**src/rtl/mem_arbiter.sv**
```systemverilog
`default_nettype none
// +--------------------------------------------------------------------------+
// | mem_arbiter                                                              |
// | Shares one RAM port between icache and dcache: dcache first, block-held  |
// | dcache grants, and a starvation hand-over to the icache.                 |
// | Revision: 1.0                                                            |
// +--------------------------------------------------------------------------+
module mem_arbiter #(
   parameter int STARVE_LIMIT = 16
) (
   input  logic        CLK,
   input  logic        nRST,
   input  logic        iREN,
   input  logic [31:0] iaddr,
   output logic        iwait,
   output logic [31:0] iload,
   input  logic        dREN,
   input  logic        dWEN,
   input  logic [31:0] daddr,
   input  logic [31:0] dstore,
   output logic        dwait,
   output logic [31:0] dload,
   output logic        ramREN,
   output logic        ramWEN,
   output logic [31:0] ramaddr,
   output logic [31:0] ramstore,
   input  logic [31:0] ramload,
   input  logic [1:0]  ramstate
);

   localparam int         c_starve_w = $clog2(STARVE_LIMIT + 1);
   localparam logic [1:0] c_ACCESS   = 2'd2;

   typedef enum logic [1:0] {
      IDLE  = 2'd0,
      ISERV = 2'd1,
      DSERV = 2'd2
   } owner_t;

   owner_t                r_owner;
   owner_t                w_next;
   logic                  r_word;
   logic [c_starve_w-1:0] r_starve;
   logic                  w_dreq;
   logic                  w_acc;
   logic                  w_sat;

   assign w_dreq = dREN | dWEN;
   assign w_acc  = (ramstate == c_ACCESS);
   assign w_sat  = (r_starve == c_starve_w'(STARVE_LIMIT));
   assign iload  = ramload;
   assign dload  = ramload;

   always_ff @(posedge CLK or negedge nRST) begin
      if (!nRST) begin
         r_owner  <= IDLE;
         r_word   <= 1'b0;
         r_starve <= '0;
      end else begin
         r_owner <= w_next;
         // Word counter tracks position inside a two-word dcache block
         r_word  <= (r_owner == DSERV && w_next == DSERV) ? (r_word ^ w_acc) : 1'b0;
         if (w_next == ISERV && r_owner != ISERV)
            r_starve <= '0;
         else if (r_owner == DSERV && iREN && !w_sat)
            r_starve <= r_starve + c_starve_w'(1);
      end
   end

   always_comb begin
      w_next   = r_owner;
      ramREN   = 1'b0;
      ramWEN   = 1'b0;
      ramaddr  = '0;
      ramstore = '0;
      iwait    = 1'b1;
      dwait    = 1'b1;
      case (r_owner)
         IDLE: begin
            if (w_dreq)
               w_next = DSERV;
            else if (iREN)
               w_next = ISERV;
         end
         ISERV: begin
            ramREN  = iREN;
            ramaddr = iaddr;
            iwait   = ~w_acc;
            if (w_acc || !iREN)
               w_next = w_dreq ? DSERV : (iREN ? ISERV : IDLE);
         end
         DSERV: begin
            ramWEN   = dWEN;
            ramREN   = dREN & ~dWEN;
            ramaddr  = daddr;
            ramstore = dstore;
            dwait    = ~w_acc;
            // A starved icache takes over only once a block's second word completes
            if (!w_dreq)
               w_next = iREN ? ISERV : IDLE;
            else if (w_sat && w_acc && r_word)
               w_next = ISERV;
         end
         default: w_next = IDLE;
      endcase
   end

endmodule
`default_nettype wire
```
**config.mk**
```make
export PLATFORM = asap7
export DESIGN_NAME = mem_arbiter
export DESIGN_NICKNAME = d
export VERILOG_FILES = /design/src/rtl/mem_arbiter.sv
export SDC_FILE = /design/constraint.sdc
export NUM_CORES = 1
export LEC_CHECK = 0
export BUFFER_PORTS_ARGS = -buffer_cell BUFx4_ASAP7_75t_R
export CORE_MARGIN = 1.5
export CORE_UTILIZATION = 34
export CORNER = BC
export DETAILED_ROUTE_END_ITERATION = 12
export GPL_TIMING_DRIVEN = 0
export PLACE_DENSITY = 0.95
export SLEW_MARGIN = 20
export SYNTH_ARGS = -nofsm -noshare
export SYNTH_HDL_FRONTEND = slang
export SYNTH_SLANG_ARGS = --single-unit
```
**constraint.sdc**
```tcl
# times in ps, capacitances in fF
create_clock -name CLK -period 380 [get_ports CLK]
set_clock_uncertainty 20 [all_clocks]
set_input_delay 19 -clock CLK [delete_from_list [all_inputs] [get_ports CLK]]
set_output_delay 19 -clock CLK [all_outputs]
set_load 1 [all_outputs]
```
==> metrics.yaml, run 1 <==
status:
  status: "finished, final reports clean"
placement:
  io_buffers: 234
  place_congestion: 0.602
  dpl.hpwl_um: 1140
synth:
  ys_ff_latch: 8
  ys_top_cells_by_area: "BUFx2, AO22x1, AND3x1, DFFASRHQNx1, OA31x2"
  synth_top_area_share_pct: 25.5
  yosysSeqAreaShare_pct: 14.0
  ys_warn_count: 1
  synth_cell_types: 29
  yosysMostFrequentCell: "BUFx2"
  synth_area_sq_um: 21.7
  yosysTopAreaCell: "BUFx2"
  synth_top_cells_by_count: "BUFx2, AND3x1, AO22x1"
  synth_ff_type: "DFFASRHQNx1"
  async_flop_share_pct: 100
  syn_inst: 204
  avgSynthCellArea_sq_um: 0.106
global_routing:
  grt_usage_pct: 11.7
  grt_pass1_wl_um: 1760
  grt_overflow: 0
  grt_start_max_net_pins: 11
  grt_pass1_vias: 3200
floorplan:
  die_area_sq_um: 121
  placement_rows: 29
  io-pin-count: 267
  die_h_um: 11.0
  start_util_pct: 35.0
  core-area_sq_um: 62.2
  die_w_um: 11.0
critical_path:
  crit_required_ps: 341
  arrival_ps: 200
  ff2ff_path_depth: 4
  crit_type: "flip-flop to output port"
  cp-end-kind: "output port"
  cp-start-kind: "flip-flop"
  crit_fanout: 10
clock_network:
  postCtsHoldBufs: 4
  numCtsBuffers: 3
  cts_root_buf: "BUFx2"
  clk_pin_slew_ps: 11
  postCtsSetupBuffers: 0
  cts_tree: "done"
  post_cts_resized: 0
  clock_latency_ps: 27
  cts.path.max_buffers: 2
  cts_max_level: 1
  clock-sinks: 8
routing:
  drc_errors: 0
  wl_um: 1210
  antenna_left: 0
  wl_per_cell_um: 2.36
  vias: 3093
  drt-initial-drc-count: 25
  drtPass1Iterations: 3
  m3WireLength_um: 473
  wl_m4_um: 287
  m2Wirelength_um: 261
  vias_per_cell: 6.06
sta:
  fmax_mhz: 4180
  slew_violations: 0
  fin_crit_ps: 239
  rsz0062_at_grt: "false"
  setup_viol: 0
  fin_crit_sh_pct: 63.0
  worst_pin_slew_ps: 55.6
  finalHoldViolCount: 0
  timing.max_slew.rel_slack_pct: 82.6
  tns_ps: 0
  fin_hold_ws_ps: 5.47
min_path:
  hold_path_class: "input pin to flip-flop"
  min_delay_path_depth: 4
finish:
  synthToLayoutAreaGrowth_pct: 121
  insertedDiodeCount: 0
  drive_gt1_share_pct: 75.9
  final_nets: 589
job:
  drv_cap: 0
power:
  peakVddDrop_mv: 2.85
  leakage_nw: 30.2
  powerDensity_mw_per_mm2: 12700
-- per-stage QoR --
stage	std cells	power (mW)	setup slack, ps	instance area (sq um)	util (%)
finish	510	0.612	141	48.1	77.4
global route	510	0.637	135	48.1	77.4
CTS	510	0.616	143	48.1	77.4
detailed placement	503	0.594	174	47.6	76.6
global placement	503	0.589	174	47.6	76.6
floorplan	211	0.322	194	22.0	-
-- final timing paths --
kind / endpoint / slack, ps / from
max: ramaddr[14] / 141 / r_owner[1]
min: r_word / 5 / ramstate[1]
max reg2reg: r_starve[4] / 181 / r_owner[0]
min reg2reg: r_word / 29 / r_word
max in group asynchronous: r_owner[1] / 321 / nRST
min in group asynchronous: r_starve[1] / 7 / nRST
-- critical path, stage by stage, from the launching register on --
cell and delay (ps):
DFFASRHQNx1 62, INVx3 13, BUFx6f 17, AND2x4 17
BUFx2 21, AO22x1 21, BUFx4 18
-- metal layers --
metal,vias up,GRT usage [%]
M1,1156,-
M2,1400,15.0
M3,367,20.9
M4,166,13.7
M5,2,9.16
M6,2,0.208
M7,-,0
-- cells by family after synthesis --
| group | after synthesis | synth area share, % |
|---|---|---|
| buf+inv | 87 | 28.7 |
| simple gates | 57 | 24.2 |
| compound gates | 47 | 30.0 |
| flops | 8 | 14.0 |
| xor+xnor | 4 | 2.95 |
| other cells | 1 | 0.201 |
-- final cells by class --
class	count	area [sq um]
well taps	58	1.69
clock buffers	3	0.219
plain buffers	78	5.77
flip-flops and latches	8	3.03
multi-input cells	108	12.4
fillers	308	14.0
inverters	9	0.467
tie cells	8	0.350
repair buffers	238	24.2
-- layout by cell type (no fill, tap or decap), drive strengths merged --
cell type and instances:
XNOR2 3, NOR2 5, OA31 5, AND4 1, AO22 32, OR3 4
OR5 2, AND2 4, OA211 2, AND3 35, BUF 319, DFFASRHQN 8
INV 9, OR4 1, TIEHI 8, AO21 3, XOR2 1, OA21 1
AO32 1, AND5 2, OAI21 2, AO31 1, NAND2 3
-- where the power goes --
| part | switching, mW | internal [mW] |
|---|---|---|
| Clock | 0.0102 | 0.0106 |
| Sequential | 0.0169 | 0.0413 |
| Combinational | 0.195 | 0.337 |
-- state kept, by name, summed over array words and instances (netlist names) --
name	count
r_starve	5
r_owner	2
r_word	1
(Power assumes the default switching activity.)
==> run 2, diff against run 1 <==
--- a/config.mk
+++ b/config.mk
@@ -7,11 +7,11 @@
 export LEC_CHECK = 0
 export BUFFER_PORTS_ARGS = -buffer_cell BUFx4_ASAP7_75t_R
 export CORE_MARGIN = 1.5
-export CORE_UTILIZATION = 34
+export CORE_UTILIZATION = 29
 export CORNER = BC
 export DETAILED_ROUTE_END_ITERATION = 12
 export GPL_TIMING_DRIVEN = 0
-export PLACE_DENSITY = 0.95
+export PLACE_DENSITY = 0.91
 export SLEW_MARGIN = 20
 export SYNTH_ARGS = -nofsm -noshare
 export SYNTH_HDL_FRONTEND = slang
==> constraint.sdc (replaced) <==
# times in ps, capacitances in fF
create_clock -name CLK -period 220 [get_ports CLK]
set_clock_uncertainty 20 [all_clocks]
set_input_delay 11 -clock CLK [delete_from_list [all_inputs] [get_ports CLK]]
set_output_delay 11 -clock CLK [all_outputs]
set_load 1 [all_outputs]
==> metrics.yaml, run 2 (synthesis results as in run 1) <==
power:
  power.total_mw: 1.10  # +79%
  leakage_nw: 31.0  # +2.6%
  peakVddDrop_mv: 5.79  # +100%
  powerDensity_mw_per_mm2: 22400  # +76%
floorplan:
  core-area_sq_um: 72.3  # +16%
  die_area_sq_um: 136  # +12%
  placement_rows: 31  # +6.9%
  start_util_pct: 30.0  # -4.9 points
  die_w_um: 11.7  # +6.0%
  io-pin-count: 267  # unchanged
  die_h_um: 11.7  # +6.0%
routing:
  vias: 3115  # +0.71%
  m3WireLength_um: 460  # -2.7%
  drt-initial-drc-count: 45  # +80%
  antenna_left: 0  # unchanged
  wl_um: 1210  # +0.75%
  wl_m4_um: 280  # -2.4%
  wl_per_cell_um: 2.33  # -1.6%
  vias_per_cell: 5.97  # -1.6%
  drc_errors: 0  # unchanged
  m2Wirelength_um: 268  # +2.7%
  drtPass1Iterations: 4  # +1
sta:
  fin_crit_ps: 213
  slew_violations: 0  # unchanged
  timing.max_slew.rel_slack_pct: 87.3  # +4.7 points
  fin_crit_sh_pct: 96.8
  setup_viol: 0  # unchanged
  tns_ps: 0  # unchanged
  fmax_mhz: 4700
  finalHoldViolCount: 0  # unchanged
  worst_pin_slew_ps: 40.6  # -15.1 ps
  fin_hold_ws_ps: 2.68  # -2.79 ps
  rsz0062_at_grt: "false"
finish:
  mostFrequentLayoutCell: "BUFx4"
  insertedDiodeCount: 0  # unchanged
  final_nets: 597  # +1.4%
  drive_gt1_share_pct: 76.3  # +0.42 points
  top_register: "r_starve"
  layout_common_cells: "BUFx4, BUFx2, AND3x1"
  synthToLayoutAreaGrowth_pct: 126
  largest_reg_flops: 5  # unchanged
  top_regs: "r_starve x5, r_owner x2, r_word x1"
clock_network:
  clk_pin_slew_ps: 11  # about the same
  clock_latency_ps: 27  # about the same
  cts_tree: "done"
  cts_max_level: 1  # unchanged
  cts_root_buf: "BUFx2"
  clock-sinks: 8  # unchanged
  numCtsBuffers: 3  # unchanged
  cts.path.max_buffers: 2  # unchanged
placement:
  dpl.hpwl_um: 1130  # -0.79%
  place_congestion: 0.591  # -1.8%
  io_buffers: 234  # unchanged
critical_path:
  path_delay_family: "buffers and inverters"
  crit_type: "flip-flop to output port"
  crit_buf_inv: 3  # -1
  cp-start-kind: "flip-flop"
  crit_required_ps: 189  # -152 ps
  cp_slowest_cell: "DFFASRHQNx1"
  arrival_ps: 182  # -18 ps
  cp-end-kind: "output port"
  max_stage_delay_ps: 54  # -7 ps
  crit_fanout: 12  # +2
  path_cells: "INVx3 > AND2x4 > BUFx4f > AO22x1 > BUFx4"
global_routing:
  grt_start_max_net_pins: 11  # unchanged
  grt_overflow: 0  # unchanged
  grt_pass1_wl_um: 1770  # +0.57%
  grt_pass1_vias: 3255  # +1.7%
  grt_usage_pct: 10.5  # -1.3 points
min_path:
  hold_path_class: "input pin to flip-flop"
status:
  status: "finished, final reports clean"
job:
  drv_cap: 0  # unchanged
==> run 2: changes by cell type in the layout (fill, tap and decap cells not counted) <==
cell / delta
BUFx2: -3
BUFx3: +7
BUFx4f: +4
==> run 2: report_power, final <==
group	internal [mW]	switching, mW	leakage (nW)
Combinational	0.615	0.352	30.0
Clock	0.0182	0.0173	0.130
Sequential	0.0714	0.0243	0.865
==> run 2: path summary, 6_finish.rpt <==
check                            from     endpoint  slack (ps)  depth (start not counted)
setup / recovery           r_owner[1]  ramaddr[11]           7                          5
hold / removal                   dREN   r_owner[1]           3                          4
setup reg to reg           r_owner[0]  r_starve[4]          23                          5
hold reg to reg                r_word       r_word          43                          3
max in group asynchronous        nRST       r_word         157                          5
min in group asynchronous        nRST  r_starve[2]          10                          5
==> run 2: final cells by class <==
class	instances	area (sq um)
Tap cell	62	1.81
Fill cell	374	23.2
Tie cell	8	0.350
Timing Repair Buffer	248	25.0
Buffer	76	5.80
Clock buffer	3	0.219
Inverter	9	0.467
Multi-Input combinational cell	108	12.4
Sequential cell	8	3.03
==> run 2: worst min-delay path: cells and delay by family <==
kind	cells	cell delay, ps
buffers and inverters	1	17
AND/OR/NAND/NOR	2	18
AO/OA/AOI/OAI	1	16
==> run 2: metrics by stage <==
stage	setup WS (ps)	instances	utilization, %	cell area, sq um
6_report	7.07	522	67.9	49.1
5_1_grt	0.832	522	67.9	49.1
4_1_cts	0.169	520	67.4	48.7
3_5_place_dp	21.8	507	66.0	47.7
3_3_place_gp	20.4	507	66.0	47.7
2_1_floorplan	34.0	211	-	22.0
==> run 2: metal layers <==
metal | GRT usage, % | up-vias
M7 | 0 | -
M6 | 0 | 0
M5 | 9.19 | 2
M4 | 12.0 | 198
M3 | 17.6 | 376
M2 | 14.2 | 1367
M1 | - | 1172
==> run 2: what timing repair did <==
item,CTS,global route
pin swaps,0,1
gates resized for setup,2,9
setup buffers,3,4
endpoints found under the hold margin,9,0
setup endpoints to repair,29,59
hold buffers,7,0
==> run 3, diff against run 2 <==
--- a/config.mk
+++ b/config.mk
@@ -6,9 +6,9 @@
 export NUM_CORES = 1
 export LEC_CHECK = 0
 export BUFFER_PORTS_ARGS = -buffer_cell BUFx4_ASAP7_75t_R
-export CORE_MARGIN = 1.5
 export CORE_UTILIZATION = 29
 export CORNER = BC
+export CTS_BUF_LIST = BUFx2_ASAP7_75t_R
 export DETAILED_ROUTE_END_ITERATION = 12
 export GPL_TIMING_DRIVEN = 0
 export PLACE_DENSITY = 0.91
==> metrics.yaml, run 3 (synthesis results as in run 1) <==
placement:
  io_buffers: 234  # unchanged
  dpl.hpwl_um: 962  # -15%
  place_congestion: 0.594  # +0.52%
  placed_cells: 507  # unchanged
  dpl_cell_area_sq_um: 47.7  # unchanged
floorplan:
  io-pin-count: 267  # unchanged
  die_area_sq_um: 114  # -16%
  die_h_um: 10.7  # -8.6%
  core-area_sq_um: 71.9  # -0.63%
  die_w_um: 10.7  # -8.6%
  placement_rows: 31  # unchanged
  start_util_pct: 30.2  # +0.19 points
sta:
  timing.max_slew.rel_slack_pct: 88.4  # +1.0 points
  fin_crit_sh_pct: 97.7  # +0.95 points
  worst_pin_slew_ps: 37.2  # -3.34 ps
  fin_crit_ps: 215  # +2.08 ps
  slew_violations: 0  # unchanged
  finalHoldViolCount: 0  # unchanged
  fmax_mhz: 4650  # -0.97%
  rsz0062_at_grt: "true"
  setup_viol: 0  # unchanged
clock_network:
  clk_pin_slew_ps: 11  # about the same
  cts.path.max_buffers: 2  # unchanged
  cts_max_level: 1  # unchanged
  cts_tree: "done"
  cts_root_buf: "BUFx2"
  clock-sinks: 8  # unchanged
  clock_latency_ps: 27  # about the same
  numCtsBuffers: 3  # unchanged
routing:
  m3WireLength_um: 415  # -9.8%
  drc_errors: 0  # unchanged
  m2Wirelength_um: 261  # -2.6%
  wl_um: 1040  # -14%
  drt-initial-drc-count: 52  # +16%
  wl_per_cell_um: 2.00  # -14%
  wl_m4_um: 224  # -20%
  vias_per_cell: 5.88  # -1.5%
  drtPass1Iterations: 3  # -1
  antenna_left: 0  # unchanged
  vias: 3055  # -1.9%
min_path:
  hold_path_end: "r_owner[1]"
  min_delay_path_depth: 4  # unchanged
  min_from: "dREN"
  hold_path_class: "input pin to flip-flop"
finish:
  layout_common_cells: "BUFx4, BUFx2, AND3x1"
  drive_gt1_share_pct: 76.2  # -0.10 points
  top_register: "r_starve"
  final_nets: 595  # -0.34%
  insertedDiodeCount: 0  # unchanged
  multi_input_area_sq_um: 12.4  # unchanged
  largest_reg_flops: 5  # unchanged
  post-route-util_pct: 67.8  # about the same
  regArea_sq_um: 3.03  # unchanged
  fin_cells: 520  # -0.38%
  top_regs: "r_starve x5, r_owner x2, r_word x1"
  design_area_sq_um: 48.7  # -0.71%
  mostFrequentLayoutCell: "BUFx4"
  n_fill_cell: 353  # -5.6%
  synthToLayoutAreaGrowth_pct: 124
global_routing:
  grt_usage_pct: 10.5  # +0.084 points
  grt_start_max_net_pins: 11  # unchanged
  grt_pass1_vias: 3100  # -4.8%
  grt_overflow: 0  # unchanged
  grt_pass1_wl_um: 1510  # -15%
critical_path:
  cp-end-kind: "output port"
  r2r_slack_ps: 23  # about the same
  crit_fanout: 10  # -2
  r2r_end: "r_starve[4]"
  arrival_ps: 184  # +2 ps
  reg2reg_from: "r_owner[0]"
  ff2ff_path_depth: 5  # unchanged
  cp-start-kind: "flip-flop"
  crit_type: "flip-flop to output port"
  crit_required_ps: 189  # about the same
power:
  powerDensity_mw_per_mm2: 22000  # -1.8%
  power.total_mw: 1.07  # -2.5%
  leakage_nw: 30.6  # -1.2%
  peakVddDrop_mv: 4.35  # -25%
job:
  drv_cap: 0  # unchanged
status:
  status: "finished, final reports clean"
[run 3: cell types whose count changed in the layout (fill, tap and decap cells not counted), sizes merged]
cell and delta:
BUF -2
[run 3: critical path, cell delays in order, from the launching register on]
cell and delay [ps]:
DFFASRHQNx1 52, INVx3 11, BUFx6f 17, AND2x4 18
BUFx3 18, AO22x1 20, BUFx4 18
[run 3: area by class of cell]
class | instances | share of cell area (%)
Tie cell | 8 | 0.718
Buffer | 78 | 11.9
Inverter | 9 | 0.957
Multi-Input combinational cell | 108 | 25.5
Clock buffer | 3 | 0.449
Sequential cell | 8 | 6.22
Timing Repair Buffer | 244 | 50.6
Tap cell | 62 | 3.71
[run 3: what timing repair did]
action,4_1_cts,5_1_grt
hold buffers,7,0
gates cloned,0,0
resized for setup,0,2
setup buffers,3,0
setup endpoints to repair,30,22
endpoints found under the hold margin,9,0
[run 3: power by group]
part           switching, mW  leakage, nW  internal [mW]
clock                 0.0175        0.130         0.0182
sequential            0.0236        0.865         0.0714
combinational          0.341         29.6          0.598
[run 3: worst max-delay path by stage]
stage,startpoint,endpoint,slack [ps]
after global routing,r_owner[1],ramaddr[23],-0.2
after detailed placement,r_owner[1],ramaddr[16],20
after floorplan,r_owner[0],r_starve[4],34
after CTS,r_owner[1],ramaddr[16],0.9
after global placement,r_owner[1],ramaddr[16],21
final,r_owner[1],ramaddr[16],5
[run 3: per-layer routing]
| layer | GRT usage [%] | up-vias | part of all wire (%) |
|---|---|---|---|
| M2 | 16.9 | 1369 | 25 |
| M5 | 6.60 | 0 | 13 |
| M3 | 19.0 | 361 | 40 |
| M6 | 0 | 0 | 0 |
| M1 | - | 1168 | - |
| M7 | 0 | - | 0 |
| M4 | 10.0 | 157 | 22 |
[run 3: stage by stage]
stage	setup WS (ps)	TNS [ps]	hold WS, ps
2_1_floorplan	34.0	0	-25.9
3_3_place_gp	21.3	0	-4.80
3_5_place_dp	20.4	0	-4.09
4_1_cts	0.922	0	1.43
5_1_grt	-0.243	-0.421	1.29
6_report	4.99	0	2.39
